`src/rtl/pc_pkg.sv`:
```
// Shared definitions for the PC sequencer: step size, next-PC source select
// and the word-alignment helper.
package pc_pkg;

    localparam int PC_STEP = 4;

    typedef enum logic [2:0] {
        SEL_SEQ,
        SEL_HOLD,
        SEL_BR,
        SEL_JMP,
        SEL_RET,
        SEL_EXC
    } pc_sel_t;

    // Works on a 64-bit container so one helper serves every legal WIDTH.
    function automatic logic [63:0] align_mask(input logic [63:0] addr);
        return {addr[63:2], 2'b00};
    endfunction

endpackage

```
`src/rtl/pc_ras.sv`:
```
// Return-address stack: a circular LIFO that silently overwrites its oldest
// entry when pushed while full.
module pc_ras #(
    parameter int WIDTH     = 32,
    parameter int RAS_DEPTH = 4
) (
    input  logic             clk,
    input  logic             rst,
    input  logic             push,
    input  logic             pop,
    input  logic [WIDTH-1:0] push_data,
    output logic [WIDTH-1:0] top,
    output logic             empty,
    output logic             full
);
    localparam int PTR_W = $clog2(RAS_DEPTH);
    localparam int CNT_W = $clog2(RAS_DEPTH + 1);
    localparam logic [PTR_W-1:0] PTR_LAST = PTR_W'(RAS_DEPTH - 1);
    localparam logic [CNT_W-1:0] CNT_MAX  = CNT_W'(RAS_DEPTH);

    logic [WIDTH-1:0] mem_q [RAS_DEPTH];
    logic [PTR_W-1:0] ptr_q, ptr_d, ptr_inc, ptr_dec;
    logic [CNT_W-1:0] cnt_q, cnt_d;

    assign ptr_inc = (ptr_q == PTR_LAST) ? '0 : ptr_q + 1'b1;
    assign ptr_dec = (ptr_q == '0) ? PTR_LAST : ptr_q - 1'b1;
    assign top     = mem_q[ptr_dec];
    assign empty   = (cnt_q == '0);
    assign full    = (cnt_q == CNT_MAX);

    // NOTE: every variable written here gets a default first, so no path can infer a latch.
    always_comb begin
        ptr_d = ptr_q;
        cnt_d = cnt_q;
        if (pop) begin
            if (!empty) begin
                ptr_d = ptr_dec;
                cnt_d = cnt_q - 1'b1;
            end
        end else if (push) begin
            ptr_d = ptr_inc;
            if (!full) begin
                cnt_d = cnt_q + 1'b1;
            end
        end
    end

    // NOTE: non-blocking assignments so every register samples pre-edge values.
    always_ff @(posedge clk) begin
        if (!rst) begin
            ptr_q <= '0;
            cnt_q <= '0;
        end else begin
            ptr_q <= ptr_d;
            cnt_q <= cnt_d;
        end
    end

    // NOTE: entry storage is not reset; the occupancy count alone says which entries are valid.
    always_ff @(posedge clk) begin
        if (rst && push && !pop) begin
            mem_q[ptr_q] <= push_data;
        end
    end

endmodule

```
`src/rtl/pc_sequencer.sv`:
```
// PC sequencer: fixed-priority next-PC selection with word alignment. The
// return-address stack is compiled in only when PC_SEQUENCER_RAS_EN is defined.
module pc_sequencer
    import pc_pkg::*;
#(
    parameter int               WIDTH        = 32,
    parameter logic [WIDTH-1:0] RESET_VECTOR = '0,
    parameter logic [WIDTH-1:0] EXC_VECTOR   = WIDTH'('h80),
    parameter int               RAS_DEPTH    = 4
) (
    input  logic             clk,
    input  logic             rst,
    input  logic             stall,
    input  logic             branch_take,
    input  logic [WIDTH-1:0] branch_off,
    input  logic             jump_take,
    input  logic [WIDTH-1:0] jump_target,
    input  logic             call,
    input  logic             ret,
    input  logic             exc,
    output logic [WIDTH-1:0] pc,
    output logic [WIDTH-1:0] pc_plus4,
    output logic             misalign,
    output logic             ras_empty,
    output logic             ras_full
);
    pc_sel_t          sel;
    logic [WIDTH-1:0] pc_q, pc_d, target;
    logic             misalign_q, misalign_d, ret_miss;

    assign pc_plus4 = pc_q + WIDTH'(PC_STEP);
    assign pc       = pc_q;
    assign misalign = misalign_q;

`ifdef PC_SEQUENCER_RAS_EN
    logic [WIDTH-1:0] ras_top;
    logic             do_push, do_pop;

    pc_ras #(
        .WIDTH     (WIDTH),
        .RAS_DEPTH (RAS_DEPTH)
    ) u_ras (
        .clk       (clk),
        .rst       (rst),
        .push      (do_push),
        .pop       (do_pop),
        .push_data (pc_plus4),
        .top       (ras_top),
        .empty     (ras_empty),
        .full      (ras_full)
    );
`else
    logic unused_call;

    assign unused_call = call;
    assign ras_empty   = 1'b1;
    assign ras_full    = 1'b0;
`endif

    always_comb begin
        sel = SEL_SEQ;
        if (exc)              sel = SEL_EXC;
        else if (ret)         sel = SEL_RET;
        else if (jump_take)   sel = SEL_JMP;
        else if (branch_take) sel = SEL_BR;
        else if (stall)       sel = SEL_HOLD;
    end

    always_comb begin
        target   = pc_plus4;
        ret_miss = 1'b0;
`ifdef PC_SEQUENCER_RAS_EN
        do_push  = 1'b0;
        do_pop   = 1'b0;
`endif
        unique case (sel)
            SEL_HOLD: target = pc_q;
            SEL_BR:   target = pc_q + branch_off;
            SEL_JMP: begin
                target = jump_target;
`ifdef PC_SEQUENCER_RAS_EN
                do_push = call;
`endif
            end
            SEL_RET: begin
`ifdef PC_SEQUENCER_RAS_EN
                // An empty-stack return falls through to pc+4 and is flagged.
                if (ras_empty) begin
                    ret_miss = 1'b1;
                end else begin
                    target = ras_top;
                    do_pop = 1'b1;
                end
`else
                target = jump_target;
`endif
            end
            SEL_EXC:  target = EXC_VECTOR;
            default:  ;
        endcase
    end

    assign pc_d       = WIDTH'(align_mask(64'(target)));
    assign misalign_d = ret_miss ||
                        ((sel inside {SEL_BR, SEL_JMP, SEL_RET, SEL_EXC}) && (target[1:0] != 2'b00));

    always_ff @(posedge clk) begin
        if (!rst) begin
            pc_q       <= RESET_VECTOR;
            misalign_q <= 1'b0;
        end else begin
            pc_q       <= pc_d;
            misalign_q <= misalign_d;
        end
    end

endmodule

```
`config.mk`:
```
export PLATFORM = asap7
export DESIGN_NAME = pc_sequencer
export DESIGN_NICKNAME = d
export VERILOG_FILES = /design/src/rtl/pc_pkg.sv /design/src/rtl/pc_ras.sv /design/src/rtl/pc_sequencer.sv
export SDC_FILE = /design/constraint.sdc
export NUM_CORES = 1
export LEC_CHECK = 0
export BUFFER_PORTS_ARGS = -buffer_cell BUFx2_ASAP7_75t_R
export CAP_MARGIN = 10
export CORE_MARGIN = 1.5
export CORE_UTILIZATION = 55
export CORNER = BC
export CTS_CLUSTER_SIZE = 14
export DETAILED_ROUTE_END_ITERATION = 6
export PLACE_DENSITY = 0.88
export SETUP_SLACK_MARGIN = 5.0
export SLEW_MARGIN = 20
export SYNTH_ARGS = -nofsm -noshare
export SYNTH_HDL_FRONTEND = slang
export SYNTH_HIERARCHICAL = 1
export SYNTH_MINIMUM_KEEP_SIZE = 0
export SYNTH_SLANG_ARGS = --single-unit
export TNS_END_PERCENT = 20
```
`constraint.sdc`:
```
# times in ps, capacitances in fF
create_clock -name clk -period 690 [get_ports clk]
set_input_delay 138 -clock clk [delete_from_list [all_inputs] [get_ports clk]]
set_output_delay 138 -clock clk [all_outputs]
set_load 1 [all_outputs]
```
`asap7_excerpts/config.mk`:
```
# Excerpt of asap7/config.mk
# The design's config.mk overrides what is set with ?=.
export DONT_USE_CELLS          = *x1p*_ASAP7* *xp*_ASAP7*
export DONT_USE_CELLS          += SDF* ICG*
export PLACE_DENSITY ?= 0.60
export MIN_ROUTING_LAYER       ?= M2
export MIN_CLK_ROUTING_LAYER   ?= M4
export MAX_ROUTING_LAYER       ?= M7
```
`asap7_excerpts/tech.lef`:
```
# Excerpt of asap7/lef/asap7_tech_1x_201209.lef
LAYER M2
  TYPE ROUTING ;
  DIRECTION HORIZONTAL ;
  WIDTH 0.018 ;
  PITCH 0.045 0.036 ;
END M2
LAYER M3
  TYPE ROUTING ;
  DIRECTION VERTICAL ;
  PITCH 0.036 ;
  WIDTH 0.018 ;
END M3
LAYER M4
  TYPE ROUTING ;
  DIRECTION HORIZONTAL ;
  PITCH 0.048 ;
  WIDTH 0.024 ;
END M4
LAYER M5
  TYPE ROUTING ;
  DIRECTION VERTICAL ;
  PITCH 0.048 ;
  WIDTH 0.024 ;
END M5
LAYER M6
  TYPE ROUTING ;
  DIRECTION HORIZONTAL ;
  PITCH 0.064 ;
  WIDTH 0.032 ;
END M6
LAYER M7
  TYPE ROUTING ;
  DIRECTION VERTICAL ;
  PITCH 0.064 ;
  WIDTH 0.032 ;
  TYPE ROUTING ;
  DIRECTION VERTICAL ;
END M7
# Excerpt of asap7/lef/asap7sc7p5t_28_R_1x_220121a.lef
SITE asap7sc7p5t
  CLASS CORE ;
  SIZE 0.054 BY 0.270 ;
END asap7sc7p5t
```
`asap7_excerpts/setRC.tcl`:
```
# Excerpt of asap7/setRC.tcl
# kohm/um and fF/um, for estimates until the routed wires are extracted.
set_layer_rc -layer M2 -resistance 4.62311E-02 -capacitance 1.84542E-01
set_layer_rc -layer M3 -resistance 3.63251E-02 -capacitance 1.53955E-01
set_layer_rc -layer M4 -resistance 2.03083E-02 -capacitance 1.89434E-01
set_layer_rc -layer M5 -resistance 1.93005E-02 -capacitance 1.71593E-01
set_layer_rc -layer M6 -resistance 1.18619E-02 -capacitance 1.76146E-01
set_layer_rc -layer M7 -resistance 1.25311E-02 -capacitance 1.47030E-01
set_wire_rc -signal -resistance 3.23151E-02 -capacitance 1.73323E-01
set_wire_rc -clock -resistance 5.13971E-02 -capacitance 1.44549E-01
```
`asap7_excerpts/cells.lib`:
```
/* Excerpt of the cell library that the flow read, with its values unchanged. It holds, for a
   selection of cell families, the type with the most instances after synthesis of the first run.
   Some cells of the worst setup path after layout of the first run are included. Delay tables are
   given for some arcs of that path. The other tables are samples, cut to their first index points.
   Units and nominal conditions, the same in each file, are given once. Other cells, attributes and
   tables are omitted. */
/* asap7/lib/NLDM/asap7sc7p5t_AO_RVT_FF_nldm_211120.lib.gz */
library (asap7sc7p5t_AO_RVT_FF_nldm_211120) {
  delay_model : table_lookup;
  capacitive_load_unit (1,ff);
  leakage_power_unit : "1pW";
  time_unit : "1ps";
  voltage_unit : "1V";
  nom_temperature : 0;
  nom_voltage : 0.77;
  operating_conditions (PVT_0P77V_0C) {
    process : 1;
    temperature : 0;
    voltage : 0.77;
  }
  cell (AO21x1_ASAP7_75t_R) {
    area : 0.08748;
    leakage_power () {
      value : 82.0151;
    }
    pin (Y) {
      direction : output;
      function : "(A1 * A2) + (B)";
    }
    pin (A1) {
      direction : input;
      capacitance : 0.620008;
    }
    pin (A2) {
      direction : input;
      capacitance : 0.634173;
    }
    pin (B) {
      direction : input;
      capacitance : 0.634463;
    }
  }
}
/* asap7/lib/NLDM/asap7sc7p5t_SIMPLE_RVT_FF_nldm_211120.lib.gz */
library (asap7sc7p5t_SIMPLE_RVT_FF_nldm_250407) {
  lu_table_template (delay_template_7x7) {
    variable_1 : input_net_transition;
    variable_2 : total_output_net_capacitance;
  }
  power_lut_template (power_template_7x7) {
    variable_1 : input_transition_time;
    variable_2 : total_output_net_capacitance;
  }
  cell (AND2x2_ASAP7_75t_R) {
    area : 0.08748;
    cell_leakage_power : 91.3895;
    leakage_power () {
      value : 91.3895;
    }
    pin (Y) {
      direction : output;
      function : "(A * B)";
    }
    pin (A) {
      direction : input;
      capacitance : 0.565527;
    }
    pin (B) {
      direction : input;
      capacitance : 0.577011;
    }
  }
  cell (OR4x2_ASAP7_75t_R) {
    area : 0.11664;
    pin (Y) {
      direction : output;
      function : "(A) + (B) + (C) + (D)";
      timing () {
        related_pin : "C";
        timing_sense : positive_unate;
        timing_type : combinational;
        cell_fall (delay_template_7x7) {
          index_1 ("5, 10, 20, 40, 80, 160, 320");
          index_2 ("1.44, 2.88, 5.76, 11.52, 23.04, 46.08, 92.16");
          values ( \
            "31.1404, 34.4198, 39.6615, 48.251, 63.0678, 90.5529, 144.235", \
            "32.0426, 35.3186, 40.5636, 49.1541, 63.989, 91.433, 145.147", \
            "33.772, 37.0467, 42.2917, 50.8846, 65.7045, 93.1941, 146.891", \
            "37.1491, 40.4303, 45.6838, 54.2735, 69.1358, 96.5985, 150.297", \
            "42.4906, 45.891, 51.3268, 60.1022, 75.159, 102.717, 156.422", \
            "51.7701, 55.3121, 60.8943, 69.8834, 85.1029, 112.961, 166.775", \
            "67.8466, 71.6508, 77.6112, 86.9934, 102.537, 130.508, 184.479" \
          );
        }
      }
    }
    pin (A) {
      direction : input;
      capacitance : 0.656953;
    }
    pin (B) {
      direction : input;
      capacitance : 0.61397;
    }
    pin (C) {
      direction : input;
      capacitance : 0.611683;
    }
    pin (D) {
      direction : input;
      capacitance : 0.629715;
    }
  }
  cell (XNOR2x2_ASAP7_75t_R) {
    area : 0.16038;
    cell_leakage_power : 154.365;
    leakage_power () {
      value : 154.365;
    }
    pin (Y) {
      direction : output;
      function : "(A * B) + (!A * !B)";
      internal_power () {
        related_pin : "B";
        rise_power (power_template_7x7) {
          index_1 ("5, 10, 20");
          index_2 ("1.44, 2.88");
          values ( \
            "1.28126, 1.30148", \
            "1.26902, 1.28803", \
            "1.2616, 1.28099" \
          );
        }
      }
    }
    pin (A) {
      direction : input;
      capacitance : 1.08224;
    }
    pin (B) {
      direction : input;
      capacitance : 1.01434;
    }
  }
}
/* asap7/lib/NLDM/asap7sc7p5t_SEQ_RVT_FF_nldm_220123.lib */
library (asap7sc7p5t_SEQ_RVT_FF_nldm_220123) {
  lu_table_template (delay_template_7x7) {
    variable_1 : input_net_transition;
    variable_2 : total_output_net_capacitance;
  }
  cell (DFFHQNx1_ASAP7_75t_R) {
    area : 0.2916;
    pin (QN) {
      direction : output;
      function : "IQN";
      timing () {
        related_pin : "CLK";
        timing_sense : non_unate;
        timing_type : rising_edge;
        cell_fall (delay_template_7x7) {
          index_1 ("5, 10, 20, 40, 80, 160, 320");
          index_2 ("0.72, 1.44, 2.88, 5.76, 11.52, 23.04, 46.08");
          values ( \
            "32.221, 35.789, 41.5655, 50.4255, 65.2031, 92.4605, 145.878", \
            "33.746, 37.3171, 43.095, 51.954, 66.7169, 93.9906, 147.409", \
            "36.461, 40.0331, 45.8049, 54.6668, 69.46, 96.7046, 150.123", \
            "40.3932, 43.9543, 49.7248, 58.5865, 73.3693, 100.627, 154.045", \
            "45.564, 49.1282, 54.8955, 63.7651, 78.5317, 105.809, 159.231", \
            "52.3004, 55.8437, 61.6145, 70.4879, 85.2735, 112.537, 165.966", \
            "60.604, 64.1543, 69.9242, 78.7897, 93.5819, 120.861, 174.31" \
          );
        }
      }
    }
    pin (CLK) {
      direction : input;
      capacitance : 0.52201;
    }
    pin (D) {
      direction : input;
      capacitance : 0.62135;
    }
    ff (IQN,IQNN) {
      clocked_on : "CLK";
      next_state : "!D";
    }
  }
}
```
---- Word level (Yosys, flattened, before mapping) ----
Cells that the tools add are included.
Widths: inputs -> output; s select.
storage, ports and cells
  register bits ........................... 33
  latch bits .............................. 0
  bits in writable memories ............... 0
  ROM bits ................................ 0
  input port bits ......................... 72
  output and inout port bits .............. 67
  memories kept ........................... 0
operators by class
  $add $sub $neg .......................... 2
  multipliers ............................. 0
  divide/modulo/power cells ............... 0
  $lt $le $gt $ge ......................... 0
  equality and inequality tests ........... 5
  shifts and indexed selects .............. 0
  muxes and demuxes ....................... 6
  bitwise operators ....................... 0
  reductions and logical operators ........ 4
operators by type and width
  cell                   count
  $pmux 32 s4            1
  $add 32x3->32 const B  1
  $add 32x32->32         1
  $eq 3x2->1 const B     2
  $eq 3x3->1 const B     2
  $mux 3                 2
  $mux 2                 2
  $reduce_bool 4->1      1
  $eq 3x1->1 const B     1
  $reduce_bool 2->1      1
  $reduce_or 2->1        1
  $logic_and 1x1->1      1
  $mux 1                 1

---- Depth between registers and ports, before layout ----
Gate-level depths: netlist of the first run.
  word-level depth ........................ 10
  mapped depth ............................ 11
  mapped depth without buffers ............ 11

---- Worst setup path after synthesis of the first run ----
Ideal clock, no wire load.
  path kind ............................... register -> output
  start ................................... register pc_q[2] (netlist: pc[2])
  end ..................................... output pc_plus4[31]
  arrival time ............................ 238.3 ps
  required time ........................... 552.0 ps
  slack ................................... 313.7 ps
  stages on the path, launching flop included .. 8
  path buffers ............................ 1
  cell sequence ........................... DFFHQNx1 OR5x2 OR3x1 BUFx6f OR4x2 OR4x2 NOR2x2 XNOR2x1
between the ends
  word-level cells in the longest chain between the ends .. 1
RTL lines
  item                    RTL line             source
  start, declared         pc_sequencer.sv:28   logic [WIDTH-1:0] pc_q, pc_d, target;
  start signal, assigned  pc_sequencer.sv:112  pc_q <= pc_d;
  $add 32x3->32           pc_sequencer.sv:31   assign pc_plus4 = pc_q + WIDTH'(PC_STEP);
  end, declared           pc_sequencer.sv:22   output logic [WIDTH-1:0] pc_plus4,
Every way passes these cells.

---- Worst setup path in the final report of the first run ----
Same ends and word-level chain as after synthesis.

---- Use of the excerpt's cells after synthesis of the first run ----
instances and area
  cell                           count  area of all instances (um2)
  XNOR2x2                        57     9.142
  AND2x2                         55     4.811
  AO21x1                         46     4.024
  DFFHQNx1                       31     9.040
  OR4x2                          3      0.350
  types not in the excerpt (39)  327    34.453
  total                          519    61.819

---- Slew, load and delay along the final worst setup path of the first run ----
Loads are pin plus wire capacitance. Wire resistance can move a delay away from a plain table lookup.
launch
  path kind ............................... register -> output
  launch clock arrival .................... 38.2 ps
arc by arc
  cell      pins     edge in and out  wire delay to the input (ps)  input transition (ps)  fanout  load (fF)  arc delay (ps)
  DFFHQNx1  CLK->QN  rise->fall       0.0                           23.7                   7       6.26       56.5
  OR5x2     E->Y     fall->fall       0.3                           41.8                   5       4.73       50.5
  OR3x1     A->Y     fall->fall       0.9                           24.6                   8       9.44       44.8
  OR4x2     B->Y     fall->fall       2.2                           54.8                   5       5.56       47.8
  OR4x2     C->Y     fall->fall       0.7                           24.5                   3       4.22       40.0
  NOR2x2    B->Y     fall->rise       0.6                           20.5                   1       1.76       9.9
  XNOR2x1   B->Y     rise->rise       0.0                           13.0                   2       1.29       16.9
  BUFx2     A->Y     rise->rise       0.1                           19.3                   1       1.21       16.5
at the end point
  arrival time ............................ 326.0 ps
  required time ........................... 552.0 ps
  slack ................................... 226.0 ps

==> results of run 1 <==
==> registers in the layout, indices dropped and copies added, names as in the netlist <==
name / count
misalign: 1
pc: 30
==> power groups by stage <==
stage	sequential, mW	clock, mW	combinational (mW)
after global placement	0.0808	0	0.122
final	0.0783	0.0445	0.124
after global routing	0.0787	0.0463	0.129
after floorplan	0.0799	0	0.0964
after detailed placement	0.0809	0	0.123
after CTS	0.0783	0.0447	0.124
==> path summary, 6_finish.rpt <==
path | slack (ps) | depth (start not counted) | endpoint
worst min-delay path | 74 | 2 | pc[6]
worst max-delay path | 226 | 7 | pc_plus4[31]
worst min register to register | 74 | 2 | pc[6]
worst max register to register | 363 | 9 | pc[31]
==> cell usage in the layout (no fill, tap or decap), types with 12 or more instances in the layout <==
| master | synthesis | final |
|---|---|---|
| BUFx2_ASAP7_75t_R | 22 | 137 |
| XNOR2x2_ASAP7_75t_R | 57 | 57 |
| AND2x2_ASAP7_75t_R | 55 | 55 |
| AO21x1_ASAP7_75t_R | 46 | 46 |
| INVx1_ASAP7_75t_R | 43 | 43 |
| OA211x2_ASAP7_75t_R | 37 | 37 |
| AO221x1_ASAP7_75t_R | 36 | 36 |
| DFFHQNx1_ASAP7_75t_R | 31 | 31 |
| OA21x2_ASAP7_75t_R | 28 | 28 |
| MAJx2_ASAP7_75t_R | 23 | 23 |
| NOR2x1_ASAP7_75t_R | 16 | 16 |
| OR3x1_ASAP7_75t_R | 12 | 12 |
| XOR2x2_ASAP7_75t_R | 12 | 12 |
| NAND2x1_ASAP7_75t_R | 12 | 12 |
==> kinds of logic after synthesis <==
logic type,Yosys count,share of synthesized area (%)
AOI/OAI and AO/OA,174,33.0
xor gates and xnor gates,71,18.5
adders and majority gates,24,5.21
buffers and inverters,70,6.58
DFF,31,14.6
other,2,0.142
and+or+nand+nor,147,22.0
==> worst reg2reg max path, stage delays in order, from the launching register on <==
cell                  delay [ps]
DFFHQNx1_ASAP7_75t_R          56
OR5x2_ASAP7_75t_R             51
OR3x1_ASAP7_75t_R             46
OR4x2_ASAP7_75t_R             50
OR4x2_ASAP7_75t_R             41
NOR2x2_ASAP7_75t_R            11
XNOR2x1_ASAP7_75t_R           17
AO221x1_ASAP7_75t_R           25
AND2x2_ASAP7_75t_R            16
OR3x2_ASAP7_75t_R             11
==> metrics by stage <==
stage / setup slack [ps] / cells / utilization (%)
after CTS: 229 / 711 / 66.5
after detailed placement: 274 / 703 / 65.9
after floorplan: 314 / 523 / -
after global routing: 219 / 711 / 66.5
after global placement: 275 / 703 / 65.9
final: 226 / 711 / 66.5
==> metal layers <==
| layer | track usage [%] | vias up |
|---|---|---|
| M5 | 2.75 | 0 |
| M2 | 22.3 | 2814 |
| M7 | 0 | - |
| M3 | 21.2 | 477 |
| M6 | 0 | 0 |
| M1 | - | 2093 |
| M4 | 4.00 | 73 |
==> cell type report <==
type / count / area [µm²] / area share, %
timing repair buffer: 131 / 9.55 / 13.2
clock buffer: 8 / 0.671 / 0.928
sequential: 31 / 9.04 / 12.5
inverter: 43 / 1.88 / 2.60
tap: 76 / 2.22 / 3.07
multi-input combinational: 416 / 48.6 / 67.3
tie: 6 / 0.262 / 0.363
==> results.md, run 1 <==
Run status:
- The flow ran to the end, and the final reports show no timing, DRC or antenna violations.

Setup path:
- The critical path starts at pc[2].
- Together, buffers and inverters on the worst path number 1.
- The critical path goes through OR5x2 > OR3x1 > OR4x2 > OR4x2 > NOR2x2 > XNOR2x1 > BUFx2.
- The critical path arrival is between 300 and 400 ps.
- The slowest stage of the critical path belongs to the cell DFFHQNx1_ASAP7_75t_R.
- The stage delay of the slowest cell on the critical path is around 56 ps.
- The worst setup path is of the flop to output port kind.
- The cell repeated most along the worst path is OR4x2_ASAP7_75t_R.
- Data on the critical path is required at its endpoint by 552 ps.
- The highest fanout seen on the critical path is 8.
- The sort of element at the start of the critical path is a flop.
- The worst flop-to-flop path startpoint is pc[2].
- STA classifies the critical path endpoint as an output port.
- Grouping stages by cell kind, the critical path spends the most delay in simple AND/OR/NAND/NOR gates.

Cells and area:
- The area growth from synthesis to layout is 16.9%.
- Of the cells placed in the final design, the portion with a size suffix greater than 1 is 60.5%.
- The number of inserted filler cells in the final layout is between 500 and 600.
- At the end of the flow, the number of nets in the layout was 707.
- After routing the design area is 72.2 µm².
- The number of antenna diodes in the final layout is 0.

Placement:
- Summed over all nets, the half-perimeter wirelength after detailed placement is 1.27 mm.
- The instance area at placement is 71.6 µm².
- In this run the tool buffered the top-level ports with 131 buffer cells.
- Routability-driven placement finished with a final weighted congestion of 0.559.

Clock network:
- The number of hold buffers added after CTS is 0.
- The clock passes through at most 2 buffers.
- In this run the number of H-tree levels came out at 2.
- The count of cells resized by post-cts repair is 0.
- After clock tree synthesis, the clock-pin slew on the worst setup and hold paths is between 20 and 25 ps.
- The master cell of the clock root buffer is BUFx2_ASAP7_75t_R.
- Buffers inserted during clock tree synthesis total 5.
- The post-CTS setup buffer count is 0.
- The clock sink count is 31.
- The CTS tree is built.
- At the later pin of the worst-skew pair, clock insertion delay measures between 30 and 40 ps.

Synthesis:
- In the post-synthesis netlist, the cell with the most instances is XNOR2x2_ASAP7_75t_R.
- Synthesis produced 519 cells.
- Dividing the synthesized area by the synthesized cell count gives 0.119 µm².
- By area the synthesized netlist is led by XNOR2x2_ASAP7_75t_R (15%), DFFHQNx1_ASAP7_75t_R (15%), AO221x1_ASAP7_75t_R (8.5%).
- For this run, the number of Yosys warnings is 32.
- After synthesis, the netlist uses 44 different library cells.
- The share of synthesized registers carrying an async set or reset is 0%.
- The cell area after technology mapping is 61.8 µm².
- The most instantiated flip-flop cell in the synthesis netlist is DFFHQNx1_ASAP7_75t_R.
- The most area-hungry cell type in the Yosys netlist is XNOR2x2_ASAP7_75t_R.
- Synthesis inferred 31 register bits.
- The share of the Yosys chip area taken by registers is 14.6%.
- The share of Yosys cell area claimed by the top area cell type is 14.8%.
- Sorting the synthesized cells by how often they occur yields XNOR2x2_ASAP7_75t_R (57), AND2x2_ASAP7_75t_R (55), AO21x1_ASAP7_75t_R (46), INVx1_ASAP7_75t_R (43), OA211x2_ASAP7_75t_R (37).

STA:
- The number of pins with negative max-slew slack in the final report was 0.
- Final hold analysis gives a worst-case slack of 73.6 ps.
- The total of endpoints with negative setup slack in the final report is 0.
- The portion of the clock cycle consumed by the worst path in the final layout is 67.3%.
- The worst pin sits at a relative slew slack of 49.0%.
- Setup repair after global routing left no endpoint under its margin.
- Setup total negative slack on the finished layout was measured at 0 ps.
- The total count of hold-check failures in the final report is 0.
- The worst clock skew on the final layout is 3.56 ps.
- The actual slew at the worst max-slew pin is ~160 ps.
- Static timing analysis puts the maximum clock frequency at around 2200 MHz.
- The smallest clock period supported by the final layout is computed as 464 ps.

Die:
- The count of pins on the block boundary is between 100 and 150.
- The area of the die is about 180 µm².
- The row count is 38.
- The vertical die dimension is 13.6 µm.
- The core region is between 100 and 150 µm².
- The chip width is ~14 µm.
- The effective utilization at floorplan is 56.9%.

Global routing:
- The wire length of the first global-routing pass is 2.51 mm.
- Entering global routing, the biggest net connects 33 pins.
- The global router's overall resource usage is 10.4%.
- The sum of overflow across all layers after global routing is 0.
- The via count of the first global-routing pass is 5,220.

Route:
- The mean routed wirelength per cell is 2.29 µm.
- The number of remaining DRC errors is 0.
- The uppermost layer routed is M5.
- The first detailed-routing pass took 4 iterations.
- The detailed router put a total of 563 µm of wire on M2.
- In the routed layout, each cell is associated on average with a via count of approximately 7.7.
- The final wirelength is 1.63 mm.
- After the first detailed-routing iteration, the DRC count stood at 187.
- After detailed routing, the M3 layer carries 756 µm of wire.
- The residual antenna-violating net count after detailed routing is 0.
- The number of vias in the routed layout is 5,457.
- After detailed routing, the M4 layer carries about 230 µm of wire.

Pwr:
- For this design the static power due to leakage is 52.6 nW.
- The internal portion of total power is between 0.15 and 0.2 mW.
- The analysis attributes to net switching a power of between 0.08 and 0.09 mW.
- Combinational logic burns 50.3% of the power.
- The clock share of power is 18.0%.
- The overall power of the completed layout is ~0.25 mW.
- Across the VDD grid, the largest voltage drop is 1.38 mV.
- The total power density per cell area is 3420 nW/µm².
- The register share of total power is 31.7%.
- The switching power as a share of total power is 34.7%.

Worst hold path:
- In this run the most critical hold path is launched from pc[6].
- The min-delay analysis places its worst path in the category flop to flop.

Flow run:
- The max capacitance violation total is 0.
(Power assumes the default switching activity.)
==> run 2: changes to the inputs <==
==> constraint.sdc (replaced) <==
# times in ps, capacitances in fF
create_clock -name clk -period 459 [get_ports clk]
set_input_delay 91.8 -clock clk [delete_from_list [all_inputs] [get_ports clk]]
set_output_delay 91.8 -clock clk [all_outputs]
set_load 1 [all_outputs]
==> run 2 against run 1 <==
Effect of this change:
- first-iteration DRC count shrank 19%
- utilization shrank 0.21 points
- cell count shrank 0.28%
- hold slack lost 1.8 ps
- global-route usage is essentially flat
- largest power group unchanged
- die area is the same
- highest routed layer unchanged
- clock power grew 21%
- flip-flop and latch count is the same
==> results.md, run 2 (synthesis gave the netlist of run 1 again) <==
Run status:
- The flow ran to the end, and the final reports show no timing, DRC or antenna violations.

Setup path:
- The highest fanout seen on the critical path is 8 (unchanged).
- Walking the worst path, the cells encountered are OR5x2 > OR3x1 > OR4x2 > OR4x2 > NOR2x2 > XNOR2x1 > BUFx2.
- The type of element capturing the critical path is an output port.
- Grouping stages by cell kind, the critical path spends the most delay in simple AND/OR/NAND/NOR gates.
- The worst setup path category is flop to output port.
- The critical path required time was 367 ps (-185 ps).
- The critical path arrival is 325 ps (about the same).
- The slowest cell on the critical path is DFFHQNx1_ASAP7_75t_R.
- The count of buffering cells on the critical path with inverters included is 1 (unchanged).
- The sort of element at the start of the critical path is a flop.
- The cell repeated most along the worst path is OR4x2_ASAP7_75t_R.
- The stage delay of the slowest cell on the critical path came to 56 ps (about the same).

Cells and area:
- The register area is 9.04 µm² (unchanged).
- The fraction of layout instances using a drive strength above 1 is 60.3% (-0.12 points).
- The flip-flop count of the largest register after layout is 30 (unchanged).
- The total inserted antenna cells came to 0 (unchanged).
- In the layout the commonest cells are BUFx2_ASAP7_75t_R (137), XNOR2x2_ASAP7_75t_R (57), AND2x2_ASAP7_75t_R (55).
- The end-of-flow core utilization is 66.3% (-0.21 points).
- The area growth from synthesis to layout is 16.5%.
- The footprint of the multi-input gates is 48.6 µm² (unchanged).
- The net count reported at finish is 707 (unchanged).
- The final design area excluding fillers is 72.0 µm² (-0.32%).
- The most common cell after layout, fill and taps aside is BUFx2_ASAP7_75t_R.
- The number of inserted filler cells in the final layout came to 571 (+0.88%).

Worst hold path:
- The worst hold path belongs to the class flop to flop.

Clock network:
- The CTS tree is built.
- The clock sink count is 31 (unchanged).
- The number of hold buffers added after CTS was 0 (unchanged).
- The clock-pin slew reported for the worst setup and hold paths after clock tree synthesis is 21 ps (-3 ps).
- The number of clock buffers inserted by TritonCTS is 5 (unchanged).
- The tree is rooted in a BUFx2_ASAP7_75t_R.
- The maximum number of buffers from clock root to sink came to 2 (unchanged).
- The source-to-sink clock delay at the later pin of the worst-skew pair is 39 ps (about the same).
- The count of cells resized by post-cts repair came to 0 (unchanged).
- The maximum level of the CTS H-tree is 2 (unchanged).
- The post-CTS setup buffer count came to 0 (unchanged).

Pwr:
- The internal portion of total power is 0.232 mW (+44%).
- The combinational power share is 52.2% (+1.9 points).
- The register share of total power is 32.9% (+1.2 points).
- The net switching component of the power came to 0.126 mW (+47%).
- The total power density per cell area was 4970 nW/µm² (+45%).
- The switching power as a share of total power came to 35.2% (+0.49 points).
- The maximum resistive drop on vdd is 2.25 mV (+63%).
- The clock share of power is 15.0% (-3.0 points).
- The leakage dissipation is 52.4 nW (-0.33%).

STA:
- The actual slew at the worst max-slew pin came to 162 ps (-1.19 ps).
- Setup repair after global routing left no endpoint under its margin.
- The portion of the clock cycle consumed by the worst path in the final layout is 90.9%.
- The worst clock skew on the final layout is 3.66 ps (+0.100 ps).
- For this run, the top clock speed supported by timing is roughly 2400 MHz.
- For the finished layout, the period the worst path requires is 417 ps.
- The minimum setup slack in the final design is 41.8 ps (-184 ps).
- The total of endpoints with negative setup slack in the final report was 0 (unchanged).
- The sum of negative setup slack came to 0 ps (unchanged).
- The number of pins with negative max-slew slack in the final report came to 0 (unchanged).
- The relative slew slack is 49.4% (+0.37 points).
- The total count of hold-check failures in the final report is 0 (unchanged).
- The worst hold slack after final layout is 71.8 ps (-1.80 ps).

Placement:
- The final weighted congestion in routability-driven placement is 0.560 (+0.16%).
- The number of I/O port buffers came to 131 (unchanged).
- The instance area at placement is 71.6 µm² (unchanged).
- The sum of net half-perimeters after detailed placement is 1.27 mm (-0.36%).
- The pre-CTS setup slack is 89.4 ps (-184 ps).

Route:
- The residual antenna-violating net count after detailed routing came to 0 (unchanged).
- The number of iterations in the first detailed-routing pass came to 4 (unchanged).
- The DRC violation total after the first TritonRoute iteration is 151 (-19%).
- The via density per instance came to 7.73 (+0.76%).
- The final wirelength was 1.63 mm (+0.25%).
- The number of vias in the routed layout is 5,483 (+0.48%).
- The number of remaining DRC errors came to 0 (unchanged).
- The mean routed wirelength per cell is 2.30 µm (+0.53%).

Die:
- The core region area is 109 µm² (unchanged).
- The effective utilization at floorplan came to 56.9% (unchanged).
- The row count is 38 (unchanged).
- The chip width was 13.6 µm (unchanged).
- The count of pins on the block boundary is 139 (unchanged).
- The area of the die came to 185 µm² (unchanged).
- The vertical die dimension came to 13.6 µm (unchanged).

Global routing:
- The via count of the first global-routing pass is 5,151 (-1.3%).
- The wire length of the first global-routing pass is 2.49 mm (-1.0%).
- The maximum number of pins on one net before global-route repair is 33 (unchanged).
- The global router's overall resource usage is 10.3% (-0.030 points).
- The sum of overflow across all layers after global routing is 0 (unchanged).

Flow run:
- The max capacitance violation total was 0 (unchanged).
[run 2: layout make-up]
cell class,instances,share of cell area [%]
tap,76,3.08
tie,6,0.364
inverter,43,2.61
timing repair buffer,131,13.3
sequential,31,12.6
multi-input combinational,416,67.5
clock buffer,6,0.607
[run 2: final timing paths]
check        startpoint           end  slack [ps]  cells after the start
max               pc[2]  pc_plus4[31]          42                      7
min               pc[6]         pc[6]          72                      2
max reg2reg       pc[2]        pc[31]         131                      9
min reg2reg       pc[6]         pc[6]          72                      2
[run 2: per-stage QoR]
stage	std cells	power, mW
5_1_grt	709	0.369
2_1_floorplan	523	0.265
3_3_place_gp	703	0.305
3_5_place_dp	703	0.307
4_1_cts	709	0.358
6_report	709	0.358
[run 2: power by group through the flow]
stage                     Clock [mW]  Combinational [mW]  Sequential, mW
after floorplan                    0               0.145           0.120
final                         0.0537               0.187           0.118
after global placement             0               0.184           0.121
after CTS                     0.0542               0.186           0.118
after detailed placement           0               0.185           0.122
after global routing          0.0566               0.194           0.118
[run 2: worst register-to-register path: stages (launching register included)]
cell                  delay [ps]
DFFHQNx1_ASAP7_75t_R          56
OR5x2_ASAP7_75t_R             51
OR3x1_ASAP7_75t_R             45
OR4x2_ASAP7_75t_R             50
OR4x2_ASAP7_75t_R             42
NOR2x2_ASAP7_75t_R            10
XNOR2x1_ASAP7_75t_R           17
AO221x1_ASAP7_75t_R           24
AND2x2_ASAP7_75t_R            16
OR3x2_ASAP7_75t_R             11
[run 2: metal layers]
metal  share of wire, %  vias to the layer above  GRT usage [%]  wire length (µm)
M1                    -                     2092              -                 -
M2                   35                     2881           22.2               579
M3                   47                      438           21.0               765
M4                   13                       72           4.13               216
M5                  4.4                        0           2.88                71
M6                    0                        0              0                 0
M7                    0                        -              0                 0
